[config.mk]
export PLATFORM = ihp-sg13g2
export DESIGN_NAME = micro_sequencer
export DESIGN_NICKNAME = d
export VERILOG_FILES = /design/src/rtl/scamp_pkg.sv /design/src/rtl/micro_sequencer.sv
export SDC_FILE = /design/constraint.sdc
export NUM_CORES = 1
export LEC_CHECK = 0
export ABC_AREA = 0
export ABC_CLOCK_PERIOD_IN_PS = 1650
export BUFFER_PORTS_ARGS = -buffer_cell sg13g2_buf_2
export CORE_MARGIN = 20
export CORE_UTILIZATION = 49
export CTS_BUF_LIST = sg13g2_buf_4 sg13g2_buf_8
export CTS_CLUSTER_SIZE = 8
export DETAILED_ROUTE_END_ITERATION = 10
export GPL_TIMING_DRIVEN = 0
export PLACE_DENSITY = 0.95
export SETUP_SLACK_MARGIN = 0.02
export SYNTH_ARGS = -nofsm -noshare
export SYNTH_HDL_FRONTEND = slang
export SYNTH_SLANG_ARGS = --single-unit
[constraint.sdc]
create_clock -name clk -period 1.65 [get_ports clk]
set_input_delay 0.33 -clock clk [delete_from_list [all_inputs] [get_ports clk]]
set_output_delay 0.33 -clock clk [all_outputs]
set_load 0.01 [all_outputs]
[src/rtl/scamp_pkg.sv]
// Shared constants and types for the SCAMP micro-sequencer.
// Microinstruction encodings, control-bit positions and FSM states.
package scamp_pkg;

  localparam logic [15:0] FETCH0 = 16'h8020;
  localparam logic [15:0] FETCH1 = 16'hB440;
  localparam logic [15:0] NOP    = 16'h8000;

  localparam int EO_BAR = 15;
  localparam int RT     = 11;
  localparam int P_INC  = 10;

  localparam logic [2:0] T_LAST = 3'd7;

  typedef enum logic {
    HALT = 1'b0,
    RUN  = 1'b1
  } state_t;

endpackage

[src/rtl/micro_sequencer.sv]
// Micro-sequencer: HALT/RUN FSM, T-state counter and retire counter.
// Fetch microwords are built in; T2..T7 come from the microcode ROM.
module micro_sequencer
  import scamp_pkg::*;
(
  input  logic        clk,
  input  logic        reset_bar,
  input  logic        run,
  input  logic        step,
  input  logic [7:0]  opcode,
  output logic [10:0] rom_addr,
  input  logic [15:0] rom_data,
  output logic [15:0] uinstr,
  output logic [2:0]  tstate,
  output logic        halted,
  output logic        instr_done,
  output logic [15:0] retired
);

  state_t     state;
  state_t     state_nxt;
  logic [2:0] tstate_nxt;
  logic       rt_hit;

  assign rom_addr = {opcode, tstate};
  assign halted   = (state == HALT);

  always_comb begin
    uinstr = NOP;
    if (state == RUN) begin
      unique case (tstate)
        3'd0:    uinstr = FETCH0;
        3'd1:    uinstr = FETCH1;
        default: uinstr = rom_data;
      endcase
    end
  end

  // Bit 11 is RT only for bus-transfer words; with EO_BAR low it is ALU NY.
  assign rt_hit     = uinstr[EO_BAR] & uinstr[RT];
  assign instr_done = (state == RUN) &
                      (rt_hit | (tstate == T_LAST));

  always_comb begin
    state_nxt  = state;
    tstate_nxt = tstate;
    unique case (1'b1)
      (state == HALT): begin
        tstate_nxt = 3'd0;
        if (run || step)
          state_nxt = RUN;
      end
      instr_done: begin
        tstate_nxt = 3'd0;
        state_nxt  = run ? RUN : HALT;
      end
      default: begin
        tstate_nxt = tstate + 3'd1;
      end
    endcase
  end

  always_ff @(posedge clk or negedge reset_bar) begin
    if (!reset_bar) begin
      state  <= HALT;
      tstate <= 3'd0;
    end else begin
      state  <= state_nxt;
      tstate <= tstate_nxt;
    end
  end

  always_ff @(posedge clk or negedge reset_bar) begin
    if (!reset_bar)
      retired <= 16'd0;
    else if (instr_done)
      retired <= retired + 16'd1;
  end

endmodule

## Word-level counts from Yosys, hierarchy flattened

Cells that the tools add are included.

- $add $sub $neg: 2
- Equality and inequality tests: 2
- Multiplexer cells: 7
- Bitwise logic cells: 4
- Reduce and logical (&&, ||, !) cells: 4

Operators by type and width:

| kind | number |
|---|---|
| one-hot mux 16 bit (2 select lines) | 1 |
| adder 16 x 1 -> 16 bit, second input constant | 1 |
| 2-to-1 mux 16 bit | 1 |
| adder 3 x 1 -> 3 bit, second input constant | 1 |
| equality test 3 x 1 -> 1 bit, second input constant | 1 |
| equality test 3 bit, second input constant | 1 |
| logical NOT 3 bit | 1 |
| 2-to-1 mux 1 bit | 3 |
| 2-to-1 mux 3 bit | 1 |
| AND 1 bit | 2 |
| one-hot mux 1 bit (2 select lines) | 1 |
| nonzero test 2 bit | 1 |
| OR reduction 2 bit | 1 |
| logical OR 1 bit | 1 |
| inverter 1 bit | 1 |
| bitwise OR 1 bit | 1 |

- Register bits after elaboration: 20
- Input bits: 28
- Output and inout bits: 48

## Depth between registers and ports, before layout

Gate-level depths: netlist (run 1).

- Depth in word-level cells: 8
- Mapped depth: 7
- Gate-level depth less buffers: 4

## Worst setup path before layout (run 1)

No wires, ideal clock.

- Path kind: register to output
- Start point: register tstate[1]
- End point: output port uinstr[11]
- Data arrival time: 0.724 ns
- Data required time: 1.320 ns
- Setup slack: 0.596 ns
- Stages on the path, launching flop included: 6
- Path buffers: 2
- Cells stage by stage: dfrbpq_1 buf_4 nor2_1 nor2_1 buf_1 and2_1

- Cells in the longest elaborated chain, start to end: 3
- Elaborated cells between the ends (all ways): 4

RTL lines:

| item | RTL line | RTL |
|---|---|---|
| start, declared | micro_sequencer.sv:14 | `output logic [2:0] tstate,` |
| start signal, assigned | micro_sequencer.sv:69 | `tstate <= tstate_nxt;` |
| equality test 3 x 1 -> 1 bit or logical NOT 3 bit (tied branches) | micro_sequencer.sv:31 | `unique case (tstate)` |
| one-hot mux 16 bit (2 select lines) (*) | micro_sequencer.sv:31 |  |
| 2-to-1 mux 16 bit (*) | micro_sequencer.sv:30 | `if (state == RUN) begin` |
| end, declared | micro_sequencer.sv:13 | `output logic [15:0] uinstr,` |

Mark *: on every way between the ends. The rest lies on a longest branch, timed or not.

## Worst setup path after layout (run 1)

- Start point: register tstate[1]
- End point: output port uinstr[1]

The elaborated chain is that of the path after synthesis.

==> results of run 1 <==
state kept, by name (all words and copies together) (netlist names):
name     cells
retired     16
state        1
tstate       3
power breakdown:
group          switching (mW)  internal, mW  total (mW)
combinational           0.374         0.381       0.755
sequential             0.0718         0.785       0.857
clock                   0.102         0.111       0.213
total                   0.548          1.28        1.82
cell families (layout without fill, tap and decap cells):
family	after synthesis	in the layout	synth area share [%]
AOI/OAI and AO/OA	14	14	6.459
buffers and inverters	18	98	10.10
and+or+nand+nor	46	46	21.93
xor gates and xnor gates	17	17	12.38
DFF	20	20	49.14
layout by cell type, fill, tap and decap left out, drive strengths merged:
cell type / count
a22oi: 1
o21ai: 6
nand3: 9
buf: 97
and4: 5
inv: 1
and2: 12
a21oi: 7
nor2: 5
xnor2: 16
nand4: 6
xor2: 1
nand2b: 3
nand2: 6
dfrbpq: 20
cell type report:
cell class	instances	area, um^2	area share, %
plain buffers	17	196.0	7.143
repair buffers	75	676.8	24.67
multi-input cells	77	812.9	29.63
flip-flops and latches	20	979.8	35.71
clock buffers	5	72.58	2.646
inverters	1	5.443	0.1984
synthesized netlist by cell type (all sizes together):
cell | n | area share, %
and2 | 12 | 5.5
xor2 | 1 | 0.73
and4 | 5 | 3.7
dfrbpq | 20 | 49
nand2b | 3 | 1.4
nand2 | 6 | 2.2
nand3 | 9 | 4.1
nand4 | 6 | 3.3
nor2 | 5 | 1.8
a21oi | 7 | 3.2
inv | 1 | 0.27
a22oi | 1 | 0.54
xnor2 | 16 | 12
o21ai | 6 | 2.7
buf | 17 | 9.8
path summary, 6_finish.rpt:
| kind | start | depth (start not counted) | to | slack, ns |
|---|---|---|---|---|
| setup / recovery | tstate[1]$_DFF_PN0_ | 8 | uinstr[1] | 0.14 |
| hold / removal | retired[15]$_DFFE_PN0P_ | 1 | retired[15]$_DFFE_PN0P_ | 0.29 |
| setup reg to reg | tstate[2]$_DFF_PN0_ | 9 | retired[12]$_DFFE_PN0P_ | 0.25 |
| hold reg to reg | retired[15]$_DFFE_PN0P_ | 1 | retired[15]$_DFFE_PN0P_ | 0.29 |
| max in group asynchronous | reset_bar | 2 | state$_DFFE_PN0P_ | 1.03 |
| min in group asynchronous | reset_bar | 2 | retired[15]$_DFFE_PN0P_ | 0.47 |
per-layer routing:
metal | GRT usage [%] | wire length [um]
Metal2 | 22.27 | 3539
Metal4 | 0 | 126
Metal5 | 0 | 0
Metal3 | 8.176 | 1793
through the flow:
step	util (%)	power [mW]	hold slack, ns	instance area, um^2
floorplan	-	1.247	0.2855	1994
global placement	67.90	1.542	0.2696	2602
detailed placement	69.41	1.604	0.2785	2660
CTS	71.35	1.825	0.2888	2734
global route	71.59	1.922	0.2967	2743
finish	71.59	1.825	0.2899	2743
what timing repair did:
item	in CTS	in global routing
pin swaps	0	0
resized for setup	1	3
setup buffers	0	0
endpoints found under the setup margin	8	8
critical path, cell delays in order, from the launching register on:
cell,delay (ns)
dfrbpq_1,0.20
buf_4,0.11
buf_2,0.12
nor2_1,0.08
nor2_1,0.08
buf_1,0.11
buf_4,0.11
and2_1,0.10
buf_2,0.09
==> results.sh, run 1 <==
export IMPL_detail_route_antenna_nets=0
export IMPL_ys_warnings_count=1
export IMPL_slew_viol_final=0
export IMPL_num_antenna_cells=0
export IMPL_port_buffers=67
export IMPL_ys_seq_area_share_pct=49.14
export IMPL_grt_antenna_before_repair=0
export IMPL_grt_pass1_wl_mm=8.035
export IMPL_io_pins=76
export IMPL_layout_min_cycle_time_ns=1.511
export IMPL_grt_pass1_vias=1067
export IMPL_clkTransAtPathRegs_ns=0.04
export IMPL_clock_sinks=20
export IMPL_drtIter0Drc=60
export IMPL_grt_max_degree=9
export IMPL_period_share_pct=91.55
export IMPL_via_per_inst=5.574
export IMPL_dieArea_um2=10770
export IMPL_area_growth_pct=37.58
export IMPL_postSynthRegisterBits=20
export IMPL_place_gp_congestion=0.5755
export IMPL_clockBufferDepth=2
export IMPL_start_util_pct=52.04
export IMPL_ys_types=18
export IMPL_rsz0062_at_grt="false"
export IMPL_syn_num_nets=143
export IMPL_pre_cts_slack_ns=0.2256
export IMPL_wl_mm=5.458
export IMPL_die_w_um=103.8
export IMPL_relSlewSlack_pct=90.45
export IMPL_hp_class="register to register"
export IMPL_crit_fanout=8
export IMPL_start_kind="register"
export IMPL_dp_cells=190
export IMPL_max_freq_mhz=662.0
export IMPL_synthCells=115
export IMPL_cts_hold_fix_buffers=0
export IMPL_grt_ovfl_total=0
export IMPL_finalClockSkew_ns=0.004676
export IMPL_insertion_delay_ns=0.19
export IMPL_required_ns=1.32
export IMPL_finalNonFillerCells=195
export IMPL_power_density_nw_per_um2=665.2
export IMPL_vias=1087
export IMPL_crit_type="register to primary output"
export IMPL_tightest_slew_ns=0.2396
export IMPL_end_kind="primary output"
export IMPL_numCtsBuffers=5
export IMPL_core_area_um2=3832
export IMPL_syn_cell_area_um2=1994
export IMPL_postSynthAreaPerCell_um2=17.34
export IMPL_cap_violations=0
export IMPL_nNetsFinal=225
export IMPL_nFillCells=172
export IMPL_drc=0
export IMPL_p_leak_nw=91.16
export IMPL_die_h_um=103.8
export IMPL_dr_pass1_iters=4
export IMPL_finalSetupTns_ns=0
export IMPL_cp_arrival_ns=1.18
export IMPL_setup_ws_ns=0.1395
export IMPL_drive_above_1_share_pct=41.54
export IMPL_cts_tree="done"
export IMPL_drv_fanout=0
export IMPL_n_tap_cell=0
export IMPL_final_hold_violation_count=0
export IMPL_grtUsageTotal_pct=7.120
export IMPL_dpl_hpwl_mm=4.586
export IMPL_root_buffer="buf_4"
export IMPL_ir_worst_vdd_v=0.004785
export IMPL_setup_violations=0
export IMPL_wl_per_cell_um=27.99
export IMPL_htreeDepth=2
export IMPL_outcome="finished clean"
export IMPL_rows=16
No activity file was read; power rests on OpenSTA's default activity.
==> run 2: changes to the inputs <==
Settings changed: BUFFER_PORTS_ARGS -buffer_cell sg13g2_buf_2 to -buffer_cell sg13g2_buf_4.
==> results.sh, run 2 (synthesized netlist as in run 1, its figures left out) <==
export IMPL_end_kind="primary output"
export IMPL_final_common_cell="buf_4"
export IMPL_place_gp_congestion=0.5762
export IMPL_finalSetupTns_ns=0
export IMPL_final_cell_mix="buf_4, dfrbpq_1, xnor2_1, buf_1, and2_1"
export IMPL_cap_violations=0
export IMPL_dr_pass1_iters=4
export IMPL_finalClockSkew_ns=0.002630
export IMPL_final_hold_violation_count=0
export IMPL_metal4WireLength_um=219
export IMPL_relSlewSlack_pct=89.97
export IMPL_place_area_um2=3025
export IMPL_period_share_pct=91.55
export IMPL_top_register="retired"
export IMPL_critPathMaxStageDelay_ns=0.21
export IMPL_p_leak_nw=78.01
export IMPL_wl_per_cell_um=30.50
export IMPL_required_ns=1.32
export IMPL_start_kind="register"
export IMPL_htreeDepth=2
export IMPL_crit_slowest_cell="dfrbpq_1"
export IMPL_drive_above_1_share_pct=42.56
export IMPL_cts_setup_buffers=0
export IMPL_p_total_mw=2.016
export IMPL_wl_metal3_mm=2.048
export IMPL_rrSetupSlack_ns=0.20
export IMPL_via_per_inst=5.682
export IMPL_drv_fanout=0
export IMPL_crit_top_cell="buf_8"
export IMPL_dpl_hpwl_mm=5.109
export IMPL_largest_reg_flops=16
export IMPL_die_h_um=103.8
export IMPL_drtIter0Drc=64
export IMPL_final_cell_area_um2=3108
export IMPL_wl_mm=5.948
export IMPL_grt_use_metal4_pct=0.4098
export IMPL_num_antenna_cells=0
export IMPL_pre_cts_slack_ns=0.2001
export IMPL_crit_path_start="tstate[2]$_DFF_PN0_"
export IMPL_finalNonFillerCells=195
export IMPL_grt_pass1_vias=1154
export IMPL_rsz0062_at_grt="false"
export IMPL_die_w_um=103.8
export IMPL_outcome="finished clean"
export IMPL_clkTransAtPathRegs_ns=0.04
export IMPL_layout_min_cycle_time_ns=1.511
export IMPL_r2r_start="tstate[2]$_DFF_PN0_"
export IMPL_area_growth_pct=55.87
export IMPL_root_buffer="buf_4"
export IMPL_drc=0
export IMPL_n_tap_cell=0
export IMPL_clockBufferDepth=2
export IMPL_max_freq_mhz=662.0
export IMPL_power_density_nw_per_um2=648.5
export IMPL_fin_util_pct=81.11
export IMPL_crit_type="register to primary output"
export IMPL_grt_busiest_layer="Metal2"
export IMPL_crit_chain="buf_8 -> buf_2 -> a22oi_1 -> o21ai_1 -> buf_8 -> buf_8 -> buf_4"
export IMPL_start_util_pct=52.04
export IMPL_critPathCapture="instr_done"
export IMPL_nNetsFinal=225
export IMPL_wl_metal2_mm=3.680
export IMPL_grt_antenna_before_repair=0
export IMPL_ir_worst_vdd_v=0.003578
export IMPL_port_buffers=67
export IMPL_setup_ws_ns=0.1394
export IMPL_grtUsageTotal_pct=7.987
export IMPL_crit_fanout=8
export IMPL_hp_class="register to register"
export IMPL_io_pins=76
export IMPL_grt_pass1_wl_mm=9.021
export IMPL_r2r_end="retired[8]$_DFFE_PN0P_"
export IMPL_rows=16
export IMPL_insertion_delay_ns=0.18
export IMPL_clock_sinks=20
export IMPL_top_regs="retired: 16 flops, tstate: 3 flops, state: 1 flops"
export IMPL_dieArea_um2=10770
export IMPL_tightest_slew_ns=0.2515
export IMPL_setup_violations=0
export IMPL_vias=1108
export IMPL_cts_tree="done"
export IMPL_core_area_um2=3832
export IMPL_detail_route_antenna_nets=0
export IMPL_worstRegToRegCells=9
export IMPL_numCtsBuffers=5
export IMPL_metal3_usage_pct=9.831
export IMPL_hold_ws_ns=0.3020
export IMPL_grt_ovfl_total=0
export IMPL_use_metal2_pct=23.68
export IMPL_grt_max_degree=9
export IMPL_slew_viol_final=0
export IMPL_dp_cells=190
export IMPL_cp_arrival_ns=1.18
-- run 2: changes by cell type in the layout (fill, tap and decap cells not counted) --
cell / before / now
nor2_2: 0 / 1
buf_2: 69 / 4
buf_4: 7 / 73
nor2_1: 5 / 4
buf_1: 17 / 16
-- run 2: final cells by class --
cell class	instances	area, um^2
inverters	1	5.443
flip-flops and latches	20	979.8
fillers	152	723.9
clock buffers	5	72.58
multi-input cells	77	816.5
repair buffers	75	1036
plain buffers	17	197.8
-- run 2: worst min path at each step --
stage                                 start  slack [ns]                       to  cells after the start
detailed placement   retired[7]$_DFFE_PN0P_        0.29   retired[7]$_DFFE_PN0P_                      1
CTS                  retired[7]$_DFFE_PN0P_        0.30   retired[7]$_DFFE_PN0P_                      1
floorplan           retired[15]$_DFFE_PN0P_        0.29  retired[15]$_DFFE_PN0P_                      1
global placement    retired[15]$_DFFE_PN0P_        0.27  retired[15]$_DFFE_PN0P_                      1
finish              retired[13]$_DFFE_PN0P_        0.30  retired[13]$_DFFE_PN0P_                      1
global route        retired[15]$_DFFE_PN0P_        0.32  retired[15]$_DFFE_PN0P_                      1
-- run 2: critical path, delay by kind of cell, from the launching register on --
family / cells / cell delay [ns]
buf+inv: 5 / 0.50
compound gates: 2 / 0.29
flops: 1 / 0.21
-- run 2: repair_timing --
item	4_1_cts	5_1_grt
setup endpoints to repair	8	8
gates resized for setup	2	3
pin swaps	0	0
hold buffers	0	0
cloned	0	0
-- run 2: power breakdown --
group          internal [mW]  switching [mW]
registers              0.785          0.0782
clock network          0.111           0.107
logic                  0.518           0.416
-- run 2: routing by layer --
metal   vias up  part of all wire (%)
Metal1      561                     -
Metal2      514                    62
Metal3       33                    34
Metal4        0                   3.7
Metal5        -                     0
==> run 3: changes to the inputs <==
Settings changed: ABC_CLOCK_PERIOD_IN_PS 1650 to 1300, CORE_UTILIZATION 49 to 41, PLACE_DENSITY 0.95 to 0.88.
Clock period 1.65 ns to 1.3 ns, I/O delays scaled along.
==> results.sh, run 3 (synthesized netlist as in run 1, its figures left out) <==
export IMPL_cts_tree="done"
export IMPL_ir_worst_vdd_v=0.03169
export IMPL_start_util_pct=44.89
export IMPL_wl_metal2_mm=3.035
export IMPL_die_w_um=109.7
export IMPL_finalClockSkew_ns=0.003549
export IMPL_drtIter0Drc=49
export IMPL_r2r_end="retired[15]$_DFFE_PN0P_"
export IMPL_dr_pass1_iters=4
export IMPL_finalNonFillerCells=205
export IMPL_grt_ovfl_total=0
export IMPL_port_buffers=67
export IMPL_n_tap_cell=0
export IMPL_max_freq_mhz=815.5
export IMPL_layout_min_cycle_time_ns=1.226
export IMPL_insertion_delay_ns=0.18
export IMPL_htreeDepth=2
export IMPL_crit_fanout=7
export IMPL_wl_mm=5.581
export IMPL_final_cell_area_um2=3228
export IMPL_rrSetupSlack_ns=0.08
export IMPL_start_kind="register"
export IMPL_end_kind="primary output"
export IMPL_final_cell_mix="buf_4, buf_1, xnor2_1, dfrbpq_1, and2_1"
export IMPL_final_common_cell="buf_4"
export IMPL_dp_cells=190
export IMPL_crit_type="register to primary output"
export IMPL_dieArea_um2=12040
export IMPL_drc=0
export IMPL_tightest_slew_ns=0.2321
export IMPL_rows=17
export IMPL_dpl_hpwl_mm=4.507
export IMPL_worstRegToRegCells=6
export IMPL_drv_fanout=0
export IMPL_place_area_um2=3025
export IMPL_final_hold_violation_count=0
export IMPL_required_ns=1.04
export IMPL_area_growth_pct=61.87
export IMPL_drive_above_1_share_pct=43.90
export IMPL_clkTransAtPathRegs_ns=0.04
export IMPL_hp_class="input pin to register"
export IMPL_grt_antenna_before_repair=0
export IMPL_p_total_mw=2.662
export IMPL_crit_path_start="tstate[2]$_DFF_PN0_"
export IMPL_min_to="state$_DFFE_PN0P_"
export IMPL_setup_ws_ns=0.07380
export IMPL_clockBufferDepth=2
export IMPL_hold_ws_ns=0.2697
export IMPL_detail_route_antenna_nets=0
export IMPL_core_area_um2=4442
export IMPL_metal4WireLength_um=63
export IMPL_setup_violations=0
export IMPL_clock_sinks=20
export IMPL_grtUsageTotal_pct=6.448
export IMPL_largest_reg_flops=16
export IMPL_nNetsFinal=235
export IMPL_min_delay_path_depth=3
export IMPL_die_h_um=109.7
export IMPL_pre_cts_slack_ns=-0.1137
export IMPL_p_leak_nw=111.0
export IMPL_outcome="finished clean"
export IMPL_grt_pass1_vias=1143
export IMPL_cp_arrival_ns=0.97
export IMPL_place_gp_congestion=0.6297
export IMPL_worstHoldStart="run"
export IMPL_grt_pass1_wl_mm=8.460
export IMPL_r2r_start="retired[0]$_DFFE_PN0P_"
export IMPL_top_regs="retired: 16 flops, tstate: 3 flops, state: 1 flops"
export IMPL_relSlewSlack_pct=90.74
export IMPL_via_per_inst=5.327
export IMPL_wl_per_cell_um=27.22
export IMPL_grt_max_degree=9
export IMPL_vias=1092
export IMPL_numCtsBuffers=5
export IMPL_power_density_nw_per_um2=824.8
export IMPL_rsz0062_at_grt="true"
export IMPL_io_pins=76
export IMPL_num_antenna_cells=0
export IMPL_slew_viol_final=0
export IMPL_wl_metal3_mm=2.482
export IMPL_period_share_pct=94.32
export IMPL_top_register="retired"
export IMPL_cap_violations=0
export IMPL_root_buffer="buf_4"
## run 3: critical path: stages, from the launching register on
cell and delay, ns:
dfrbpq_2 0.21, buf_8 0.08, a22oi_1 0.08, o21ai_1 0.15
buf_8 0.11, buf_8 0.07, buf_4 0.08
## run 3: through the flow
stage               util [%]  setup TNS, ns
finish                 72.67              0
global route           72.67              0
CTS                    72.30              0
detailed placement     68.10         -1.389
global placement       66.79              0
floorplan                  -              0
## run 3: timing repair
action,in CTS,in global routing
gates cloned,0,0
resized for setup,14,6
pin swaps,2,4
endpoints found under the setup margin,26,27
setup buffers,7,5
hold buffers,0,0
## run 3: power breakdown
group	switching, mW	internal, mW	total [mW]
Clock	0.126	0.141	0.267
Combinational	0.531	0.752	1.28
Sequential	0.104	1.01	1.11
## run 3: worst max-delay path by stage
stage	to	slack (ns)	cells after the start
floorplan	retired[15]$_DFFE_PN0P_	0.26	5
global placement	instr_done	0.18	6
detailed placement	retired[5]$_DFFE_PN0P_	-0.11	9
CTS	uinstr[12]	0.03	6
global route	instr_done	0.002	6
finish	instr_done	0.07	6
## run 3: final cells by class
type / instances / area [um^2]
fill: 187 / 1214
timing repair buffer: 87 / 1181
sequential: 20 / 987.0
multi-input combinational: 77 / 820.1
buffer: 15 / 159.7
clock buffer: 5 / 72.58
inverter: 1 / 7.258
## run 3: layer usage
layer | vias to the layer above | global-route usage [%] | part of all wire, %
Metal1 | 577 | - | -
Metal2 | 499 | 16.79 | 54
Metal3 | 16 | 9.897 | 44
Metal4 | 0 | 0 | 1.1
Metal5 | - | 0 | 0
